This design was run with modified .lib files in place of the original ASAP7 PDK's. Gate delays, capacitances and power were changed (see the excerpt below), so these are not the results of the original ASAP7. The PDK's .lef, .gds and wire RC files are unchanged.

==> src/rtl/evm_pkg.sv <==
// Shared constants and types for the four-candidate voting machine datapath.
// Candidate indices double as the result-select encoding.
package evm_pkg;

  localparam int DEF_COUNT_W = 4;

  localparam logic [1:0] CAND_A = 2'd0;
  localparam logic [1:0] CAND_B = 2'd1;
  localparam logic [1:0] CAND_C = 2'd2;
  localparam logic [1:0] CAND_D = 2'd3;

  typedef logic [DEF_COUNT_W-1:0] count_t;

  // A ballot is valid only when exactly one button is pressed.
  function automatic logic is_onehot4(input logic [3:0] v);
    return (v != 4'b0000) && ((v & (v - 4'b0001)) == 4'b0000);
  endfunction

endpackage

==> src/rtl/vote_counter.sv <==
// Per-candidate tally: saturating up-counter with asynchronous active-low clear.
module vote_counter #(
  parameter int W = 4
) (
  input  logic         clk,
  input  logic         reset,
  input  logic         inc,
  output logic [W-1:0] count
);

  localparam logic [W-1:0] MAX_CNT = {W{1'b1}};

  logic [W-1:0] count_q;
  logic [W-1:0] count_d;

  // Increment only while below full scale so the tally never wraps.
  always_comb begin
    count_d = count_q;
    if (inc && (count_q != MAX_CNT)) begin
      count_d = count_q + {{(W-1){1'b0}}, 1'b1};
    end else begin
      count_d = count_q;
    end
  end

  // Tally register.
  always_ff @(posedge clk or negedge reset) begin
    if (!reset) begin
      count_q <= '0;
    end else begin
      count_q <= count_d;
    end
  end

  assign count = count_q;

endmodule

==> src/rtl/top.sv <==
// EVM core: strobe edge detector, one-hot ballot qualification, four tallies
// and a combinational result multiplexer.
module top
  import evm_pkg::*;
#(
  parameter int COUNT_W = DEF_COUNT_W
) (
  input  logic               clk,
  input  logic               reset,
  input  logic               a,
  input  logic               b,
  input  logic               c,
  input  logic               d,
  input  logic               master_enable,
  input  logic [1:0]         s,
  output logic [COUNT_W-1:0] mux_out
);

  logic               me_q;
  logic               cast_s;
  logic [3:0]         btn_s;
  logic [3:0]         inc_s;
  logic [COUNT_W-1:0] cnt_s [4];

  // Previous strobe level; clearing it on reset makes a strobe that is
  // already high at release count as a fresh edge.
  always_ff @(posedge clk or negedge reset) begin
    if (!reset) begin
      me_q <= 1'b0;
    end else begin
      me_q <= master_enable;
    end
  end

  assign btn_s  = {d, c, b, a};
  assign cast_s = master_enable & ~me_q;

  // Route the cast to exactly one counter, or to none for an invalid ballot.
  always_comb begin
    inc_s = 4'b0000;
    if (cast_s && is_onehot4(btn_s)) begin
      inc_s = btn_s;
    end else begin
      inc_s = 4'b0000;
    end
  end

  for (genvar g = 0; g < 4; g++) begin : g_cnt
    vote_counter #(.W(COUNT_W)) u_cnt (
      .clk   (clk),
      .reset (reset),
      .inc   (inc_s[g]),
      .count (cnt_s[g])
    );
  end

  // Result select straight from the tally registers.
  always_comb begin
    mux_out = '0;
    case (s)
      CAND_A:  mux_out = cnt_s[0];
      CAND_B:  mux_out = cnt_s[1];
      CAND_C:  mux_out = cnt_s[2];
      CAND_D:  mux_out = cnt_s[3];
      default: mux_out = '0;
    endcase
  end

endmodule

==> config.mk <==
export PLATFORM = asap7
export DESIGN_NAME = top
export DESIGN_NICKNAME = d
export VERILOG_FILES = /design/src/rtl/evm_pkg.sv /design/src/rtl/vote_counter.sv /design/src/rtl/top.sv
export SDC_FILE = /design/constraint.sdc
export NUM_CORES = 1
export LEC_CHECK = 0
export BC_NLDM_LIB_FILES = /design/modified/asap7sc7p5t_AO_RVT_FF_nldm_211120.lib /design/modified/asap7sc7p5t_INVBUF_RVT_FF_nldm_220122.lib /design/modified/asap7sc7p5t_OA_RVT_FF_nldm_211120.lib /design/modified/asap7sc7p5t_SIMPLE_RVT_FF_nldm_211120.lib /design/modified/asap7sc7p5t_SEQ_RVT_FF_nldm_220123.lib
export BUFFER_PORTS_ARGS = -buffer_cell BUFx3_ASAP7_75t_R
export CORE_MARGIN = 1
export CORE_UTILIZATION = 55
export CORNER = BC
export DETAILED_ROUTE_END_ITERATION = 10
export PLACE_DENSITY = 0.77
export SLEW_MARGIN = 20
export SYNTH_ARGS = -nofsm -noshare
export SYNTH_HDL_FRONTEND = slang
export SYNTH_SLANG_ARGS = --single-unit
==> constraint.sdc <==
# times in ps, capacitances in fF
create_clock -name clk -period 150 [get_ports clk]
set_input_delay 7.5 -clock clk [delete_from_list [all_inputs] [get_ports clk]]
set_output_delay 7.5 -clock clk [all_outputs]
set_load 5 [all_outputs]
==> asap7_excerpts/config.mk <==
# Excerpt of asap7/config.mk
# A value set with ?= is a default, which the design's own settings replace.
export DONT_USE_CELLS          = *x1p*_ASAP7* *xp*_ASAP7*
export DONT_USE_CELLS          += SDF* ICG*
export MIN_ROUTING_LAYER       ?= M2
export MIN_CLK_ROUTING_LAYER   ?= M4
export MAX_ROUTING_LAYER       ?= M7
==> asap7_excerpts/tech.lef <==
# Excerpt of asap7/lef/asap7_tech_1x_201209.lef
LAYER M2
  TYPE ROUTING ;
  DIRECTION HORIZONTAL ;
  WIDTH 0.018 ;
  PITCH 0.045 0.036 ;
END M2
LAYER M3
  TYPE ROUTING ;
  DIRECTION VERTICAL ;
  PITCH 0.036 ;
  WIDTH 0.018 ;
END M3
LAYER M4
  TYPE ROUTING ;
  DIRECTION HORIZONTAL ;
  PITCH 0.048 ;
  WIDTH 0.024 ;
END M4
LAYER M5
  TYPE ROUTING ;
  DIRECTION VERTICAL ;
  PITCH 0.048 ;
  WIDTH 0.024 ;
END M5
LAYER M6
  TYPE ROUTING ;
  DIRECTION HORIZONTAL ;
  PITCH 0.064 ;
  WIDTH 0.032 ;
END M6
LAYER M7
  TYPE ROUTING ;
  DIRECTION VERTICAL ;
  PITCH 0.064 ;
  WIDTH 0.032 ;
  TYPE ROUTING ;
  DIRECTION VERTICAL ;
END M7
# Excerpt of asap7/lef/asap7sc7p5t_28_R_1x_220121a.lef
SITE asap7sc7p5t
  CLASS CORE ;
  SIZE 0.054 BY 0.270 ;
END asap7sc7p5t
==> asap7_excerpts/setRC.tcl <==
# Excerpt of asap7/setRC.tcl
# Resistance in kohm and capacitance in fF, per um of wire. Final timing uses extracted values instead.
set_layer_rc -layer M2 -resistance 4.62311E-02 -capacitance 1.84542E-01
set_layer_rc -layer M3 -resistance 3.63251E-02 -capacitance 1.53955E-01
set_layer_rc -layer M4 -resistance 2.03083E-02 -capacitance 1.89434E-01
set_layer_rc -layer M5 -resistance 1.93005E-02 -capacitance 1.71593E-01
set_layer_rc -layer M6 -resistance 1.18619E-02 -capacitance 1.76146E-01
set_layer_rc -layer M7 -resistance 1.25311E-02 -capacitance 1.47030E-01
set_wire_rc -signal -resistance 3.23151E-02 -capacitance 1.73323E-01
set_wire_rc -clock -resistance 5.13971E-02 -capacitance 1.44549E-01
==> asap7_excerpts/modified/cells.lib <==
/* modified .lib: these are not the original PDK's values */
/* An excerpt, not the whole library; the values are the modified ones that the flow read. Cells:
   for some kinds of gate, the type with the most total area after synthesis (run 1). It also covers
   part of the worst setup path after synthesis (run 1). Delay tables are given for some arcs of
   that path, cut to the rows and columns near its slews and loads. Further tables are examples,
   with their first few index points only. Units and nominal conditions, the same in each file, are
   given once. Other cells, attributes and tables are omitted. */
/* /design/modified/asap7sc7p5t_AO_RVT_FF_nldm_211120.lib (modified) */
library (asap7sc7p5t_AO_RVT_FF_nldm_211120) {
  delay_model : table_lookup;
  capacitive_load_unit (1,ff);
  leakage_power_unit : "1pW";
  time_unit : "1ps";
  voltage_unit : "1V";
  input_threshold_pct_fall : 50;
  input_threshold_pct_rise : 50;
  nom_voltage : 0.77;
  output_threshold_pct_fall : 50;
  output_threshold_pct_rise : 50;
  slew_lower_threshold_pct_fall : 10;
  slew_lower_threshold_pct_rise : 10;
  slew_upper_threshold_pct_fall : 90;
  slew_upper_threshold_pct_rise : 90;
  lu_table_template (delay_template_7x7_x1) {
    variable_1 : input_net_transition;
    variable_2 : total_output_net_capacitance;
  }
  cell (AO21x1_ASAP7_75t_R) {
    area : 0.08748;
    leakage_power () {
      value : 77.0942;
    }
    pin (Y) {
      direction : output;
      function : "(A1 * A2) + (B)";
      max_capacitance : 46.08;
      timing () {
        related_pin : "A1";
        timing_sense : positive_unate;
        timing_type : combinational;
        cell_rise (delay_template_7x7_x1) {
          index_1 ("5, 10, 20");
          index_2 ("0.72, 1.44");
          values ( \
            "11.4441, 13.5553", \
            "12.259, 14.3736", \
            "13.6081, 15.7615" \
          );
        }
      }
    }
    pin (A1) {
      direction : input;
      capacitance : 0.502206;
      rise_capacitance : 0.502206;
      fall_capacitance : 0.495394;
    }
    pin (A2) {
      direction : input;
      capacitance : 0.51368;
      rise_capacitance : 0.51368;
      fall_capacitance : 0.513541;
    }
    pin (B) {
      direction : input;
      capacitance : 0.513915;
      rise_capacitance : 0.507723;
      fall_capacitance : 0.513915;
    }
  }
}
/* /design/modified/asap7sc7p5t_INVBUF_RVT_FF_nldm_220122.lib (modified) */
library (asap7sc7p5t_INVBUF_RVT_FF_nldm_211120) {
  lu_table_template (delay_template_7x7_x1) {
    variable_1 : input_net_transition;
    variable_2 : total_output_net_capacitance;
  }
  cell (BUFx2_ASAP7_75t_R) {
    area : 0.0729;
    leakage_power () {
      value : 63.4944;
    }
    pin (Y) {
      direction : output;
      function : "A";
      max_capacitance : 92.16;
      timing () {
        related_pin : "A";
        timing_sense : positive_unate;
        timing_type : combinational;
        cell_rise (delay_template_7x7_x1) {
          index_1 ("5, 10");
          index_2 ("1.44, 2.88, 5.76");
          values ( \
            "10.5231, 12.4196, 15.7825", \
            "11.7875, 13.6792, 17.0441" \
          );
        }
      }
    }
    pin (A) {
      direction : input;
      capacitance : 0.634746;
      rise_capacitance : 0.634746;
      fall_capacitance : 0.634377;
    }
  }
  cell (INVx1_ASAP7_75t_R) {
    area : 0.04374;
    leakage_power () {
      value : 24.136;
    }
    pin (Y) {
      direction : output;
      function : "!A";
      max_capacitance : 46.08;
      timing () {
        related_pin : "A";
        timing_sense : negative_unate;
        timing_type : combinational;
        cell_rise (delay_template_7x7_x1) {
          index_1 ("5, 10, 20");
          index_2 ("0.72, 1.44, 2.88");
          values ( \
            "3.7066, 5.11599, 7.87579", \
            "4.76141, 6.31614, 9.0635", \
            "6.25416, 8.31931, 11.5735" \
          );
        }
      }
    }
    pin (A) {
      direction : input;
      capacitance : 0.608507;
      rise_capacitance : 0.608473;
      fall_capacitance : 0.608507;
    }
  }
}
/* /design/modified/asap7sc7p5t_OA_RVT_FF_nldm_211120.lib (modified) */
library (asap7sc7p5t_OA_RVT_FF_nldm_211120) {
  lu_table_template (delay_template_7x7_x1) {
    variable_1 : input_net_transition;
    variable_2 : total_output_net_capacitance;
  }
  power_lut_template (power_template_7x7_x1) {
    variable_1 : input_transition_time;
    variable_2 : total_output_net_capacitance;
  }
  cell (OA21x2_ASAP7_75t_R) {
    area : 0.10206;
    leakage_power () {
      value : 84.059;
    }
    pin (Y) {
      direction : output;
      function : "(A1 * B) + (A2 * B)";
      max_capacitance : 92.16;
      timing () {
        related_pin : "A1";
        timing_sense : positive_unate;
        timing_type : combinational;
        cell_rise (delay_template_7x7_x1) {
          index_1 ("5, 10, 20");
          index_2 ("1.44, 2.88, 5.76");
          values ( \
            "12.6241, 14.6666, 18.1654", \
            "13.8037, 15.8467, 19.3427", \
            "16.0653, 18.0873, 21.5762" \
          );
        }
      }
      internal_power () {
        related_pin : "B";
        when : "(!A1 * A2)";
        rise_power (power_template_7x7_x1) {
          index_1 ("5, 10");
          index_2 ("1.44, 2.88");
          values ( \
            "0.347127, 0.363191", \
            "0.337694, 0.352693" \
          );
        }
      }
    }
    pin (A1) {
      direction : input;
      capacitance : 0.513236;
      rise_capacitance : 0.5064;
      fall_capacitance : 0.513236;
    }
    pin (A2) {
      direction : input;
      capacitance : 0.538247;
      rise_capacitance : 0.538247;
      fall_capacitance : 0.538189;
    }
    pin (B) {
      direction : input;
      capacitance : 0.528146;
      rise_capacitance : 0.528146;
      fall_capacitance : 0.522279;
    }
  }
}
/* /design/modified/asap7sc7p5t_SIMPLE_RVT_FF_nldm_211120.lib (modified) */
library (asap7sc7p5t_SIMPLE_RVT_FF_nldm_250407) {
  lu_table_template (delay_template_7x7) {
    variable_1 : input_net_transition;
    variable_2 : total_output_net_capacitance;
  }
  power_lut_template (power_template_7x7) {
    variable_1 : input_transition_time;
    variable_2 : total_output_net_capacitance;
  }
  cell (AND2x2_ASAP7_75t_R) {
    area : 0.08748;
    cell_leakage_power : 52.092;
    leakage_power () {
      value : 52.092;
    }
    pin (Y) {
      direction : output;
      function : "(A * B)";
      max_capacitance : 92.16;
      timing () {
        related_pin : "A";
        timing_sense : positive_unate;
        timing_type : combinational;
        cell_fall (delay_template_7x7) {
          index_1 ("5, 10, 20");
          index_2 ("1.44, 2.88");
          values ( \
            "13.6058, 15.6815", \
            "15.1706, 17.2464", \
            "18.2304, 20.3073" \
          );
        }
      }
    }
    pin (A) {
      direction : input;
      capacitance : 0.62208;
      rise_capacitance : 0.62208;
      fall_capacitance : 0.60966;
    }
    pin (B) {
      direction : input;
      capacitance : 0.634712;
      rise_capacitance : 0.633753;
      fall_capacitance : 0.634712;
    }
  }
  cell (NAND2x1_ASAP7_75t_R) {
    area : 0.08748;
    cell_leakage_power : 31.3998;
    leakage_power () {
      value : 31.3998;
    }
    pin (Y) {
      direction : output;
      function : "(!A) + (!B)";
      max_capacitance : 46.08;
      timing () {
        related_pin : "A";
        timing_sense : negative_unate;
        timing_type : combinational;
        cell_rise (delay_template_7x7) {
          index_1 ("5, 10, 20");
          index_2 ("0.72, 1.44");
          values ( \
            "5.42846, 6.83004", \
            "6.57579, 7.98574", \
            "8.60601, 10.2836" \
          );
        }
      }
      internal_power () {
        related_pin : "B";
        rise_power (power_template_7x7) {
          index_1 ("5, 10, 20");
          index_2 ("0.72, 1.44, 2.88");
          values ( \
            "0.246042, 0.269004, 0.290013", \
            "0.224405, 0.244327, 0.267498", \
            "0.216756, 0.228674, 0.244662" \
          );
        }
      }
    }
    pin (A) {
      direction : input;
      capacitance : 1.12214;
      rise_capacitance : 1.12214;
      fall_capacitance : 1.08712;
    }
    pin (B) {
      direction : input;
      capacitance : 1.12377;
      rise_capacitance : 1.1221;
      fall_capacitance : 1.12377;
    }
  }
  cell (NOR2x1_ASAP7_75t_R) {
    area : 0.08748;
    cell_leakage_power : 23.3952;
    leakage_power () {
      value : 23.3952;
    }
    pin (Y) {
      direction : output;
      function : "(!A * !B)";
      max_capacitance : 46.08;
      timing () {
        related_pin : "A";
        timing_sense : negative_unate;
        timing_type : combinational;
        cell_rise (delay_template_7x7) {
          index_1 ("5, 10, 20");
          index_2 ("0.72, 1.44, 2.88");
          values ( \
            "7.34494, 9.38989, 13.3896", \
            "8.66425, 10.7745, 14.7941", \
            "10.3639, 12.8799, 17.3464" \
          );
        }
      }
    }
    pin (A) {
      direction : input;
      capacitance : 1.06765;
      rise_capacitance : 1.0317;
      fall_capacitance : 1.06765;
    }
    pin (B) {
      direction : input;
      capacitance : 1.08211;
      rise_capacitance : 1.08211;
      fall_capacitance : 1.08019;
    }
  }
  cell (OR3x1_ASAP7_75t_R) {
    area : 0.08748;
    pin (Y) {
      direction : output;
      function : "(A) + (B) + (C)";
      max_capacitance : 46.08;
      timing () {
        related_pin : "C";
        timing_sense : positive_unate;
        timing_type : combinational;
        cell_fall (delay_template_7x7) {
          index_1 ("10, 20, 40");
          index_2 ("0.72, 1.44");
          values ( \
            "17.5376, 19.7188", \
            "18.9849, 21.1561", \
            "21.1534, 23.3962" \
          );
        }
      }
    }
    pin (A) {
      direction : input;
      capacitance : 0.522956;
      rise_capacitance : 0.522956;
      fall_capacitance : 0.521974;
    }
    pin (B) {
      direction : input;
      capacitance : 0.49055;
      rise_capacitance : 0.481168;
      fall_capacitance : 0.49055;
    }
    pin (C) {
      direction : input;
      capacitance : 0.517014;
      rise_capacitance : 0.50653;
      fall_capacitance : 0.517014;
    }
  }
  cell (OR4x1_ASAP7_75t_R) {
    area : 0.10206;
    cell_leakage_power : 51.2176;
    leakage_power () {
      value : 51.2176;
    }
    pin (Y) {
      direction : output;
      function : "(A) + (B) + (C) + (D)";
      max_capacitance : 46.08;
      timing () {
        related_pin : "A";
        timing_sense : positive_unate;
        timing_type : combinational;
        cell_fall (delay_template_7x7) {
          index_1 ("5, 10, 20, 40");
          index_2 ("0.72, 1.44");
          values ( \
            "18.4448, 20.8885", \
            "19.3367, 21.7837", \
            "21.6357, 24.0708", \
            "25.7815, 28.3024" \
          );
        }
      }
      timing () {
        related_pin : "D";
        timing_sense : positive_unate;
        timing_type : combinational;
        cell_fall (delay_template_7x7) {
          index_1 ("5, 10");
          index_2 ("2.88, 5.76");
          values ( \
            "28.1028, 34.8378", \
            "28.7725, 35.507" \
          );
        }
      }
    }
    pin (A) {
      direction : input;
      capacitance : 0.525544;
      rise_capacitance : 0.525544;
      fall_capacitance : 0.524304;
    }
    pin (B) {
      direction : input;
      capacitance : 0.490916;
      rise_capacitance : 0.481715;
      fall_capacitance : 0.490916;
    }
    pin (C) {
      direction : input;
      capacitance : 0.489867;
      rise_capacitance : 0.479733;
      fall_capacitance : 0.489867;
    }
    pin (D) {
      direction : input;
      capacitance : 0.504354;
      rise_capacitance : 0.493336;
      fall_capacitance : 0.504354;
    }
  }
  cell (TIEHIx1_ASAP7_75t_R) {
    area : 0.04374;
    cell_leakage_power : 0.527556;
    leakage_power () {
      value : 0.527556;
    }
    pin (H) {
      direction : output;
      function : "1";
    }
  }
}
/* /design/modified/asap7sc7p5t_SEQ_RVT_FF_nldm_220123.lib (modified) */
library (asap7sc7p5t_SEQ_RVT_FF_nldm_220123) {
  lu_table_template (delay_template_7x7) {
    variable_1 : input_net_transition;
    variable_2 : total_output_net_capacitance;
  }
  power_lut_template (passive_power_template_7x1) {
    variable_1 : input_transition_time;
  }
  cell (DFFASRHQNx1_ASAP7_75t_R) {
    area : 0.37908;
    leakage_power () {
      value : 143.003;
    }
    pin (QN) {
      direction : output;
      function : "IQN";
      max_capacitance : 46.08;
      timing () {
        related_pin : "CLK";
        timing_sense : non_unate;
        timing_type : rising_edge;
        cell_fall (delay_template_7x7) {
          index_1 ("5, 10");
          index_2 ("0.72, 1.44, 2.88");
          values ( \
            "21.9134, 24.2644, 28.054", \
            "22.8328, 25.1867, 28.9767" \
          );
        }
      }
    }
    pin (CLK) {
      direction : input;
      capacitance : 0.488057;
      rise_capacitance : 0.488057;
      fall_capacitance : 0.487869;
      internal_power () {
        when : "(!D * !RESETN * !SETN * !QN)";
        rise_power (passive_power_template_7x1) {
          index_1 ("5, 10");
          values ( \
            "0.45492, 0.448338" \
          );
        }
      }
    }
    pin (D) {
      direction : input;
      capacitance : 0.604726;
      rise_capacitance : 0.604726;
      fall_capacitance : 0.601896;
    }
    pin (RESETN) {
      direction : input;
      capacitance : 0.778822;
      rise_capacitance : 0.778822;
      fall_capacitance : 0.776294;
    }
    pin (SETN) {
      direction : input;
      capacitance : 1.12953;
      rise_capacitance : 1.12725;
      fall_capacitance : 1.12953;
    }
    ff (IQN,IQNN) {
      clear : "!SETN";
      clocked_on : "CLK";
      next_state : "!D";
      preset : "!RESETN";
    }
  }
}
Results with the modified .lib:
### Yosys cells after proc, flatten, opt, wreduce, memory -nomap -nowiden

Cells that the tools add are included.

* equal/unequal tests: 7
* muxes and demuxes: 2
* add/subtract/negate cells: 5
* bitwise gates (word level): 3
* reductions and logical operators: 9

Operator list (number)
* 4-bit by 1-bit adder with 4-bit output, second input constant: 4
* 4-bit != test, second input constant: 4
* 4-bit case mux with 4 select lines: 1
* 1-bit logical AND: 6
* 4-bit AND: 1
* 2-bit == test, second input constant: 2
* 4-bit zero test: 1
* 4-bit two-way mux: 1
* 4-bit nonzero test: 1
* 4-bit by 1-bit subtractor with 4-bit output, second input constant: 1
* 2-bit by 1-bit == test with 1-bit output, second input constant: 1
* 2-bit zero test: 1
* 1-bit AND: 1
* 1-bit inverter: 1

* output and inout port bits: 4
* flip-flop bits (word level): 17
* bits of input ports: 9
* logic and storage cells: 31

### Longest topological paths before layout

Gate-level depths: netlist (run 1).

* depth in word-level cells: 7
* depth in mapped cells: 5
* gate-level depth less buffers: 4

### By module

A second synthesis (run 1) with hierarchy kept.

* cell total of the unflattened synthesis: 120
* area total of the unflattened synthesis: 16.475 um2

Modules (own cells, without submodules)
* vote_counter: seq. area each 1.516 um2, instances 4, area each 3.047 um2, cells each 19
* top: seq. area each 0.379 um2, instances 1, area each 4.287 um2, cells each 44

### Worst setup path before layout (run 1)

Ideal clock, no wire load.

* path kind: reg2reg
* from: register g_cnt[1].u_cnt.count_q[0]
* to: register g_cnt[1].u_cnt.count_q[2]
* slack: 36.9 ps
* data required time: 147.1 ps
* arrival time: 110.2 ps
* cell stages (with the launch flop): 5
* setup time: 2.9 ps
* path through: DFFASRHQNx1 > OR4x1 > OR4x1 > OR3x1 > AND2x2

* longest elaborated chain between the ends: 2
* elaborated cells on any way between the ends: 3

Ends and longest elaborated chain
* start, declared: RTL line vote_counter.sv:13 `logic [W-1:0] count_q;`
* start signal, assigned: RTL line vote_counter.sv:31 `count_q <= count_d;`
* branches (longest 2 deep; another with 4-bit by 1-bit adder with 4-bit output)

Several ways; the timed one is not identified.
A chain may end at the register's enable or synchronous reset.

### Worst setup path in the final report (run 1)

* from: register g_cnt[3].u_cnt.count_q[2]
* to: output mux_out[2]

* longest elaborated chain between the ends: 1

Ends and longest elaborated chain
* start, declared: RTL line vote_counter.sv:13
* start signal, assigned: RTL line vote_counter.sv:31
* 4-bit case mux with 4 select lines: RTL line top.sv:60 `case (s)`
* end, declared: RTL line top.sv:16 `output logic [COUNT_W-1:0] mux_out`

No other way between the ends.

### The excerpt's cells in the synthesized netlist (run 1)

Instances and area
* DFFASRHQNx1: number 17, area 6.444 um2
* NAND2x1: number 14, area 1.225 um2
* OA21x2: number 9, area 0.919 um2
* AO21x1: number 10, area 0.875 um2
* INVx1: number 20, area 0.875 um2
* OR4x1: number 6, area 0.612 um2
* NOR2x1: number 6, area 0.525 um2
* OR3x1: number 6, area 0.525 um2
* AND2x2: number 3, area 0.262 um2
* BUFx2: number 3, area 0.219 um2
* TIEHIx1: number 1, area 0.044 um2
* types not in the excerpt (9): number 23, area 2.610 um2
* all cells: number 118, area 15.134 um2

### Worst setup path after synthesis (run 1), arc by arc

Ideal clock, no wire load.

* path kind: reg2reg
* launch clock arrival: 0.0 ps

Arcs
* DFFASRHQNx1: pins CLK->QN, edges rise->fall, input transition 0.0 ps, fanout 3, load capacitance 2.68 fF, cell delay 26.6 ps, output arrival 26.6 ps
* OR4x1: pins A->Y, edges fall->fall, input transition 15.5 ps, fanout 2, load capacitance 1.02 fF, cell delay 21.6 ps, output arrival 48.2 ps
* OR4x1: pins D->Y, edges fall->fall, input transition 9.8 ps, fanout 4, load capacitance 3.54 fF, cell delay 30.3 ps, output arrival 78.5 ps
* OR3x1: pins C->Y, edges fall->fall, input transition 20.2 ps, fanout 1, load capacitance 0.61 fF, cell delay 18.7 ps, output arrival 97.2 ps
* AND2x2: pins A->Y, edges fall->fall, input transition 6.9 ps, fanout 1, load capacitance 0.60 fF, cell delay 13.0 ps, output arrival 110.2 ps

* arrival time: 110.2 ps
* data required time: 147.1 ps
* slack: 36.9 ps

Results with the modified .lib:
==> results of run 1 <==
[final cells by class]
type	instances	area share [%]
Multi-Input combinational cell	76	40.70
Sequential cell	17	35.14
Timing Repair Buffer	16	7.313
Tap cell	38	6.041
Inverter	20	4.769
Tie cell	17	4.054
Clock buffer	4	1.987
[tightest hold or removal path, cell delays in order]
cell and delay (ps):
BUFx2 9, BUFx3 10, BUFx2 10
[sequential cells by signal, summed over array words and instances (netlist names)]
signal and count:
g_cnt.u_cnt.count 16, me_q 1
[routing by layer]
layer | vias to the layer above | global-route usage (%) | share of wire [%]
M4 | 8 | 1.787 | 7.3
M7 | - | 0 | 0
M1 | 446 | - | -
M6 | 0 | 0 | 0
M2 | 584 | 14.41 | 40
M3 | 43 | 12.48 | 49
M5 | 0 | 2.409 | 3.2
[logic make-up (layout without fill, tap and decap cells)]
group | after synthesis | after routing
flops | 17 | 17
simple gates | 45 | 45
buf+inv | 24 | 40
compound gates | 31 | 31
other cells | 1 | 17
[cells in the mapped netlist, drive strengths merged]
master | instances | share of area (%)
INV | 20 | 5.8
DFFASRHQN | 17 | 43
NAND2 | 14 | 8.1
AO21 | 10 | 5.8
OA21 | 9 | 6.1
OR4 | 8 | 5.6
NOR2 | 6 | 3.5
OAI21 | 6 | 4.6
OR3 | 6 | 3.5
BUF | 4 | 2.0
OA211 | 4 | 3.1
OR5 | 4 | 3.1
AND2 | 3 | 1.7
AOI21 | 2 | 1.5
OR2 | 2 | 1.2
AND3 | 1 | 0.58
NOR3 | 1 | 1.1
TIEHI | 1 | 0.29
[worst max path at each step]
stage | end | slack (ps) | depth (start not counted) | from
final | mux_out[2] | 25 | 4 | g_cnt[3].u_cnt.count[2]$_DFFE_PN0P_
after global routing | mux_out[2] | 21 | 4 | g_cnt[3].u_cnt.count[2]$_DFFE_PN0P_
after CTS | mux_out[2] | 25 | 4 | g_cnt[3].u_cnt.count[2]$_DFFE_PN0P_
after detailed placement | g_cnt[1].u_cnt.count[2]$_DFFE_PN0P_ | 34 | 4 | g_cnt[1].u_cnt.count[0]$_DFFE_PN0P_
after global placement | g_cnt[1].u_cnt.count[2]$_DFFE_PN0P_ | 35 | 4 | g_cnt[1].u_cnt.count[0]$_DFFE_PN0P_
after floorplan | g_cnt[1].u_cnt.count[2]$_DFFE_PN0P_ | 37 | 4 | g_cnt[1].u_cnt.count[0]$_DFFE_PN0P_
[power by group]
part           internal (W)  switching, W  total, W
registers          0.000236     0.0000282  0.000265
clock network     0.0000518     0.0000563  0.000108
logic             0.0000818     0.0000520  0.000134
total              0.000370      0.000137  0.000507
[timing repair]
action,in CTS,in global routing
endpoints found under the hold margin,18,0
resized for setup,0,0
hold buffers,4,0
[per-stage QoR]
stage	power [W]	setup WS, ps	hold WS (ps)
floorplan	0.0003774	36.91	-2.642
global placement	0.0004007	35.38	10.48
detailed placement	0.0004023	34.11	10.64
CTS	0.0005083	24.83	0.5231
global route	0.0005197	21.40	0.2295
finish	0.0005066	25.22	0.6563
==> results by group, run 1 <==
Critical path
  – Critical-path top delay cell: DFFASRHQNx1
  – Slowest stage delay, CP: 36 ps
  – Crit start category: register
  – Reg2reg end: g_cnt[1].u_cnt.count[2]$_DFFE_PN0P_
  – Worst EP required: 143 ps
  – Critical Path Fanout Max: 6
  – Worst r2r path cells: 4
  – Buf/Inv on CP: 1
  – Reg2reg start: g_cnt[1].u_cnt.count[0]$_DFFE_PN0P_
  – Worst path arrival time: 117 ps
  – CP Capture Type: output pin
  – Critical path cell sequence: NAND2x1 > OA211x2 > AO21x1 > BUFx3
  – Crit-path leading delay family: flip-flops
  – Crit path kind: register to output pin
  – R2R Setup Slk: 33 ps

STA
  – Final setup viols: 0
  – Crit share post-route: 83.19%
  – Skew final: 2.416 ps
  – Setup TNS: 0 ps
  – Slew headroom: 86.24%
  – RSZ-0062 raised after global routing: no
  – Least-Margin Pin Slew: 44.05 ps
  – FMAX: 8.014 GHz
  – Fin. Hold Viols: 0
  – Fin. max-slew vios: 0
  – Post-layout min period: 124.8 ps

Synthesis
  – Yosys warnings: 1
  – Xor-xnor portion of the synthesized cell area: 0%
  – Largest family of logic cells by synthesized area: simple AND/OR/NAND/NOR gates
  – Post-synthesis cell type count: 20
  – Mean post-synth cell area: 0.1283 sq um
  – Post-synthesis simple-gate area fraction: 28.23%
  – Post-synthesis cell area: 15.13 sq um
  – Adder-cell share of the synthesized area: 0%
  – Register area share after synthesis: 42.58%
  – Synth Register Bits: 17
  – Post-synthesis compound-gate area fraction: 21.10%
  – Cells after Synth: 118

Status
  – Status: complete, no violations

Finish
  – Diode count: 0
  – Cell Count, Final, Fillers Out: 188
  – Number of fill cells in the layout: 151
  – Most frequent cells in the layout: 20 x INVx1, 17 x DFFASRHQNx1, 17 x TIEHIx1
  – Syn-to-layout area delta: 21.19%
  – Commonest non-fill, non-tap cell in the layout: INVx1
  – Sequential Area: 6.444 sq um
  – Cell area after layout: 18.34 sq um
  – Util after Layout: 68.97%
  – Net count, final: 160
  – Multi-input gate area: 7.465 sq um
  – Share of cells above drive strength 1: 26.67%

Worst hold path
  – Hold Crit Start: master_enable
  – Worst hold stages: 3
  – Hold Path Class: primary input to register
  – WHS Endpoint: me_q$_DFF_PN0_

Detailed routing
  – M3 WL: 121 um
  – M4 WL post-DR: 18 um
  – Vias per inst: 5.750
  – WL M2: 98 um
  – Routed WL: 247 um
  – Vias: 1081
  – DRT antenna net count: 0
  – Avg WL per Cell: 1.314 um
  – DRC: 0
  – Drt pass-1 iters: 3
  – Drt initial violations: 13

Pwr
  – Leak pwr: 6.746 nW
  – Maximum VDD drop: 10400 uV
  – Power per Cell Area: 27620 nW/um^2

Place
  – Detailed Place HPWL: 196 um
  – Area of placed instances: 17.69 sq um
  – PortBufs: 12
  – Routability Congestion: 0.4634
  – Cells after DPL: 180

Clocking
  – Clock sinks: 17
  – Clock Root Buffer: BUFx2
  – Cts bufs inserted: 3
  – CTS tree: done
  – H-tree depth: 1
  – Clock transition at the registers of the reported paths: 19 ps
  – Insertion delay to the later sink of the worst-skew pair: 28 ps
  – Setup repair bufs after CTS: 0
  – CTS Buffer Depth: 2

Floorplanning
  – DIE HEIGHT: 7.245 um
  – Initial Util: 56.91%
  – Ports: 13
  – Die area: 52.49 sq um
  – Rows: 19
  – Core area: 26.59 sq um
  – Die W: 7.245 um

Run
  – Max Cap Violations: 0

GRT
  – Vias in the first global route: 1037
  – GRT Total Usage: 6.327%
  – Pin count of the biggest net entering global routing: 18
  – Global-route wire length before repair: 422 um
  – Total grt overflow: 0
Note: power is estimated with default switching activity, not from simulation.
==> inputs of run 2 (changes only) <==
Settings changed: ABC_AREA set to 1, CORE_UTILIZATION 55 to 53.
Clock period 150 ps to 110 ps, I/O delays scaled along.
Results with the modified .lib:
==> run 2 against run 1 <==
Against the previous run: the flow now finishes with violations (negative setup slack); clock skew fell by 0.45 ps; die area is 20% higher; synthesized cell count increased by 20%; critical path type unchanged; critical endpoint unchanged; highest routed layer unchanged.
==> results by group, run 2 <==
Critical path
  – Worst path arrival time: 111 ps (-6 ps)
  – Critical Path Fanout Max: 3 (-3)
  – Reg2reg end: g_cnt[2].u_cnt.count[2]$_DFFE_PN0P_
  – Critical-path top delay cell: DFFASRHQNx1
  – Crit path capture: mux_out[2]
  – Slowest stage delay, CP: 28 ps (-8 ps)
  – Critical path cell sequence: INVx2 > NAND2x1 > NAND2x1 > AO21x1 > INVx1 > NAND2x1 > BUFx3
  – CP Capture Type: output pin
  – Reg2reg start: g_cnt[2].u_cnt.count[0]$_DFFE_PN0P_
  – Worst r2r path cells: 6 (+2)
  – R2R Setup Slk: 4 ps (-29 ps)
  – Worst EP required: 105 ps (-38 ps)
  – Worst setup startpoint: g_cnt[0].u_cnt.count[2]$_DFFE_PN0P_
  – Crit path kind: register to output pin
  – Cell mode on critical path: NAND2x1
  – Crit start category: register

Detailed routing
  – Vias per inst: 5.394 (-6.2%)
  – Drt pass-1 iters: 2 (-1)
  – Vias: 1327 (+23%)
  – DRC: 0 (unchanged)
  – Routed WL: 323 um (+31%)
  – Avg WL per Cell: 1.313 um (about the same)
  – Drt initial violations: 20 (+7)
  – DRT antenna net count: 0 (unchanged)

Finish
  – Util after Layout: 73.09% (+4.1 points)
  – Diode count: 0 (unchanged)
  – Syn-to-layout area delta: 30.71%
  – Number of fill cells in the layout: 163 (+7.9%)
  – Share of cells above drive strength 1: 37.25% (+11 points)
  – Net count, final: 214 (+34%)
  – Max FFs per register: 16 (unchanged)
  – Commonest non-fill, non-tap cell in the layout: BUFx3
  – Most frequent cells in the layout: 33 x BUFx3, 29 x OAI21x1, 26 x NAND2x1

Synthesis
  – List of most frequent post-synthesis cells: 29 x OAI21x1, 27 x INVx1, 26 x NAND2x1
  – Share of the synthesized area in the top cell type: 34.53% (-8.1 points)
  – Yosys warnings: 1 (unchanged)
  – Cells after Synth: 142 (+20%)
  – FFs w/ async S/R, synth: 100.0% (unchanged)
  – Area contributors post-synth: DFFASRHQNx1 35%, OAI21x1 18%, NAND2x1 12%
  – Mean post-synth cell area: 0.1314 sq um (+2.5%)
  – Synth Register Bits: 17 (unchanged)
  – Post-synthesis cell area: 18.66 sq um (+23%)
  – Register area share after synthesis: 34.53% (-8.1 points)
  – Post-synthesis cell type count: 19 (-5.0%)
  – Dominant cell type by area after synthesis: DFFASRHQNx1
  – Count leader, synth: OAI21x1
  – Top FF cell, synth: DFFASRHQNx1

Place
  – Detailed Place HPWL: 245.3 um (+25%)
  – Routability Congestion: 0.4827 (+4.2%)
  – PortBufs: 12 (unchanged)
  – Worst slack, placed: 7.229 ps (-26.88 ps)

Run
  – Max Cap Violations: 0 (unchanged)

Floorplanning
  – DIE HEIGHT: 7.933 um (+9.5%)
  – Ports: 13 (unchanged)
  – Rows: 21 (+2)
  – Core area: 33.37 sq um (+25%)
  – Initial Util: 55.92% (-0.99 points)
  – Die W: 7.933 um (+9.5%)
  – Die area: 62.93 sq um (+20%)

STA
  – Final setup viols: 2 (+2)
  – Slew headroom: 85.67% (-0.56 points)
  – Setup TNS: -8.693 ps (-8.693 ps)
  – Least-Margin Pin Slew: 45.84 ps (+1.795 ps)
  – Skew final: 1.964 ps (-0.4514 ps)
  – Crit share post-route: 105.7%
  – Fin. Hold Viols: 0 (unchanged)
  – Post-layout min period: 116.3 ps
  – FMAX: 8.599 GHz
  – Fin. max-slew vios: 0 (unchanged)
  – Worst setup margin: -6.286 ps (-31.51 ps)
  – RSZ-0062 raised after global routing: yes

Pwr
  – Maximum VDD drop: 27890 uV (+170%)
  – Leak pwr: 9.484 nW (+41%)
  – Power per Cell Area: 47460 nW/um^2 (+72%)

GRT
  – Total grt overflow: 0 (unchanged)
  – GRT Total Usage: 6.901% (+0.57 points)
  – Pin count of the biggest net entering global routing: 18 (unchanged)
  – Global-route wire length before repair: 534 um (+27%)
  – Vias in the first global route: 1254 (+21%)

Clocking
  – Clock transition at the registers of the reported paths: 18 ps (about the same)
  – Clock sinks: 17 (unchanged)
  – Insertion delay to the later sink of the worst-skew pair: 27 ps (about the same)
  – CTS Buffer Depth: 2 (unchanged)
  – H-tree depth: 1 (unchanged)
  – Cts bufs inserted: 3 (unchanged)
  – CTS tree: done
  – Clock Root Buffer: BUFx2

Status
  – Failing checks: negative setup slack
  – Status: complete, but fails checks

Worst hold path
  – Hold Path Class: primary input to asynchronous set/reset pin
## run 2: changes by cell type after synthesis, sizes merged, moves of 8 or more
| cell | previous run | this run |
|---|---|---|
| NAND2 | 14 | 31 |
| AO21 | 10 | 2 |
| OA21 | 9 | 0 |
| INV | 20 | 33 |
| NAND3 | 0 | 8 |
| OAI21 | 6 | 29 |
## run 2: critical path, delay by kind of cell, from the launching register on
family / cells / cell delay (ps)
simple gates: 3 / 16
buf+inv: 3 / 24
compound gates: 1 / 14
flops: 1 / 28
## run 2: routing by layer
layer / wire, um / GRT usage (%) / share of wire [%] / vias to the layer above
M1: - / - / - / 540
M2: 122 / 14.86 / 38 / 718
M3: 167 / 14.75 / 52 / 58
M4: 24 / 1.860 / 7.4 / 11
M5: 8 / 2.071 / 2.5 / 0
M6: 0 / 0 / 0 / 0
M7: 0 / 0 / 0 / -
## run 2: worst min path at each step
stage	end	depth (start not counted)	from
floorplan	g_cnt[0].u_cnt.count[0]$_DFFE_PN0P_	0	reset
finish	g_cnt[0].u_cnt.count[1]$_DFFE_PN0P_	3	reset
global placement	me_q$_DFF_PN0_	1	master_enable
detailed placement	me_q$_DFF_PN0_	1	master_enable
global route	g_cnt[0].u_cnt.count[3]$_DFFE_PN0P_	3	reset
CTS	g_cnt[0].u_cnt.count[1]$_DFFE_PN0P_	3	reset
## run 2: final cells by class
cell class / count / area [sq um] / area share [%]
multi-input combinational: 90 / 10.35 / 42.44
sequential: 17 / 6.444 / 26.42
timing repair buffer: 43 / 3.689 / 15.12
inverter: 33 / 1.677 / 6.874
tap: 42 / 1.225 / 5.021
tie: 17 / 0.7436 / 3.048
clock buffer: 3 / 0.2187 / 0.8966
clock inverter: 1 / 0.04374 / 0.1793
## run 2: power by group
part           internal (W)  leakage (nW)  switching (W)  total, W
combinational      0.000328          7.91       0.000286  0.000614
clock             0.0000413         0.107      0.0000729  0.000114
sequential         0.000374          1.47      0.0000556  0.000430
total              0.000744          9.48       0.000414   0.00116
## run 2: per-stage QoR
| step | std cells | power (W) | hold slack (ps) | instance area (sq um) |
|---|---|---|---|---|
| 2_1_floorplan | 158 | 0.0008480 | -4.642 | 19.36 |
| 3_3_place_gp | 214 | 0.0009330 | 8.487 | 21.64 |
| 3_5_place_dp | 214 | 0.0009392 | 8.545 | 21.64 |
| 4_1_cts | 235 | 0.001113 | 7.094 | 23.31 |
| 5_1_grt | 246 | 0.001193 | 7.014 | 24.39 |
| 6_report | 246 | 0.001158 | 6.434 | 24.39 |
## run 2: timing repair
action | CTS | global route
pin swaps | 0 | 1
resized for setup | 4 | 4
setup buffers | 8 | 11
setup endpoints to repair | 4 | 10
endpoints found under the hold margin | 31 | 0
hold buffers | 9 | 0
## run 2: cell families after synthesis
group	after synthesis	synth area share [%]
simple gates	49	27.81
flops	17	34.53
compound gates	32	19.77
buf+inv	34	9.844
xor+xnor	9	7.812
other cells	1	0.2344
==> inputs of run 3 (changes only) <==
Settings changed: ABC_AREA 1 to 0, CORE_UTILIZATION 53 to 52, PLACE_DENSITY 0.77 to 0.76, RECOVER_POWER set to 100.
Results with the modified .lib:
==> run 3 against run 2 <==
Against the previous run: the flow still finishes with violations (negative setup slack); flip-flop and latch count stayed put; clock power increased by 29%; fmax is 3.4% lower; global-route usage is 0.089 points lower; non-clock buffer count fell by 12; core utilization down 1.5 points; design area fell by 20%; combinational power shrank 65%; register-to-register slack got worse by 2 ps; via count shrank 11%; sequential share of layout area up 6.4 points.
==> results by group, run 3 (synthesized netlist as in run 1, its figures left out) <==
Floorplanning
  – Rows: 19 (-9.5%)
  – Die W: 7.394 um (-6.8%)
  – Die area: 54.67 sq um (-13%)
  – Core area: 27.43 sq um (-18%)
  – Ports: 13 (unchanged)
  – DIE HEIGHT: 7.394 um (-6.8%)
  – Initial Util: 55.18% (-0.73 points)

Critical path
  – Crit start category: register
  – Worst setup startpoint: g_cnt[1].u_cnt.count[0]$_DFFE_PN0P_
  – Worst EP required: 105 ps (about the same)
  – Crit path kind: register to output pin
  – Critical Path Fanout Max: 2 (-1)
  – R2R Setup Slk: 1 ps (-2 ps)
  – Reg2reg start: me_q$_DFF_PN0_
  – Slowest stage delay, CP: 27 ps (about the same)
  – Critical path cell sequence: BUFx3 > NOR2x1 > AO21x1 > AO21x1 > BUFx3
  – Crit-path leading delay family: compound AO/OA/AOI/OAI gates
  – CP Capture Type: output pin
  – Worst path arrival time: 115 ps (+4 ps)
  – Critical-path top delay cell: DFFASRHQNx1
  – Buf/Inv on CP: 2 (-1)

Status
  – Status: complete, but fails checks
  – Failing checks: negative setup slack

STA
  – Fin. max-slew vios: 0 (unchanged)
  – Slew headroom: 86.15% (+0.48 points)
  – Final setup viols: 4 (+2)
  – Worst setup margin: -10.33 ps (-4.045 ps)
  – Skew final: 2.033 ps (+0.06843 ps)
  – RSZ-0062 raised after global routing: yes
  – Fin. Hold Viols: 0 (unchanged)
  – Crit share post-route: 109.4% (+3.7 points)
  – Least-Margin Pin Slew: 44.32 ps (-1.522 ps)
  – Post-layout min period: 120.3 ps (+4.045 ps)
  – FMAX: 8.310 GHz (-3.4%)

Finish
  – Share of cells above drive strength 1: 33.94% (-3.3 points)
  – Net count, final: 175 (-18%)
  – Max FFs per register: 16 (unchanged)
  – Diode count: 0 (unchanged)
  – Commonest non-fill, non-tap cell in the layout: BUFx3
  – Cell area after layout: 19.62 sq um (-20%)
  – Number of fill cells in the layout: 154 (-5.5%)
  – Cell Count, Final, Fillers Out: 203 (-17%)
  – Syn-to-layout area delta: 29.67%
  – Most frequent cells in the layout: 24 x BUFx3, 19 x INVx1, 17 x DFFASRHQNx1, 17 x TIEHIx1, 14 x NAND2x1

Detailed routing
  – Avg WL per Cell: 1.355 um (+3.2%)
  – Vias per inst: 5.842 (+8.3%)
  – Drt pass-1 iters: 2 (unchanged)
  – Drt initial violations: 39 (+95%)
  – DRT antenna net count: 0 (unchanged)
  – DRC: 0 (unchanged)
  – Routed WL: 275 um (-15%)
  – Vias: 1186 (-11%)

Place
  – Detailed Place HPWL: 213.3 um (-13%)
  – PortBufs: 12 (unchanged)
  – Routability Congestion: 0.4875 (+0.99%)
  – Area of placed instances: 18.12 sq um (-16%)
  – Cells after DPL: 185 (-14%)

Pwr
  – Maximum VDD drop: 18080 uV (-35%)
  – Overall power: 0.0007135 W (-38%)
  – Power per Cell Area: 36360 nW/um^2 (-23%)
  – Leak pwr: 7.838 nW (-17%)

GRT
  – Total grt overflow: 0 (unchanged)
  – Vias in the first global route: 1100 (-12%)
  – Global-route wire length before repair: 463 um (-13%)
  – GRT Total Usage: 6.812% (-0.089 points)
  – Pin count of the biggest net entering global routing: 18 (unchanged)

Worst hold path
  – Hold Path Class: primary input to register
  – Hold Crit Start: c

Clocking
  – CTS Buffer Depth: 2 (unchanged)
  – CTS tree: done
  – Insertion delay to the later sink of the worst-skew pair: 27 ps (about the same)
  – Clock sinks: 17 (unchanged)
  – Clock Root Buffer: BUFx2
  – Cts bufs inserted: 3 (unchanged)
  – H-tree depth: 1 (unchanged)
  – Clock transition at the registers of the reported paths: 19 ps (about the same)

Run
  – Max Cap Violations: 0 (unchanged)
-- run 3: path summary, 6_finish.rpt --
path,endpoint,cells after the start
max,mux_out[0],5
min reg2reg,g_cnt[0].u_cnt.count[0]$_DFFE_PN0P_,2
max in group asynchronous,g_cnt[0].u_cnt.count[1]$_DFFE_PN0P_,3
min in group asynchronous,g_cnt[1].u_cnt.count[1]$_DFFE_PN0P_,3
min,g_cnt[0].u_cnt.count[0]$_DFFE_PN0P_,4
max reg2reg,g_cnt[0].u_cnt.count[1]$_DFFE_PN0P_,5
-- run 3: metrics by stage --
stage / utilization [%] / hold WS, ps / setup TNS, ps / worst slack (ps)
2_1_floorplan: - / -4.642 / -1.678 / -1.678
3_3_place_gp: 66.08 / 8.500 / 0 / 2.485
3_5_place_dp: 66.08 / 8.543 / 0 / 1.409
4_1_cts: 71.66 / 0.9826 / -20.72 / -10.41
5_1_grt: 71.56 / 1.129 / -34.82 / -14.01
6_report: 71.56 / 1.079 / -21.78 / -10.33
-- run 3: final cells by class --
| class | count | area [sq um] | share of cell area [%] |
|---|---|---|---|
| flip-flops and latches | 17 | 6.444 | 32.84 |
| clock buffers | 4 | 0.3645 | 1.857 |
| inverters | 20 | 0.8894 | 4.532 |
| well taps | 38 | 1.108 | 5.646 |
| repair buffers | 31 | 2.610 | 13.30 |
| multi-input cells | 76 | 7.465 | 38.04 |
| tie cells | 17 | 0.7436 | 3.789 |
-- run 3: power breakdown --
group	internal [W]	switching [W]	total [W]
logic	0.000126	0.0000872	0.000214
clock network	0.0000707	0.0000760	0.000147
registers	0.000322	0.0000307	0.000353
total	0.000520	0.000194	0.000713
-- run 3: routing by layer --
layer | share of wire (%) | global-route usage, % | vias up | routed length (um)
M1 | - | - | 476 | -
M2 | 38 | 15.13 | 644 | 104
M3 | 51 | 14.23 | 58 | 141
M4 | 8.4 | 1.995 | 8 | 23
M5 | 2.2 | 1.958 | 0 | 6
M6 | 0 | 0 | 0 | 0
M7 | 0 | 0 | - | 0
-- run 3: repair_timing --
item | 4_1_cts | 5_1_grt
pin swaps | 2 | 7
setup endpoints to repair | 7 | 8
gates resized for setup | 1 | 0
hold buffers | 5 | 0
setup buffers | 10 | 0
endpoints found under the hold margin | 18 | 0
-- run 3: worst min-delay path, stage by stage --
cell     delay, ps
BUFx3            9
OR4x2           10
NAND2x1          3
OA21x2           8
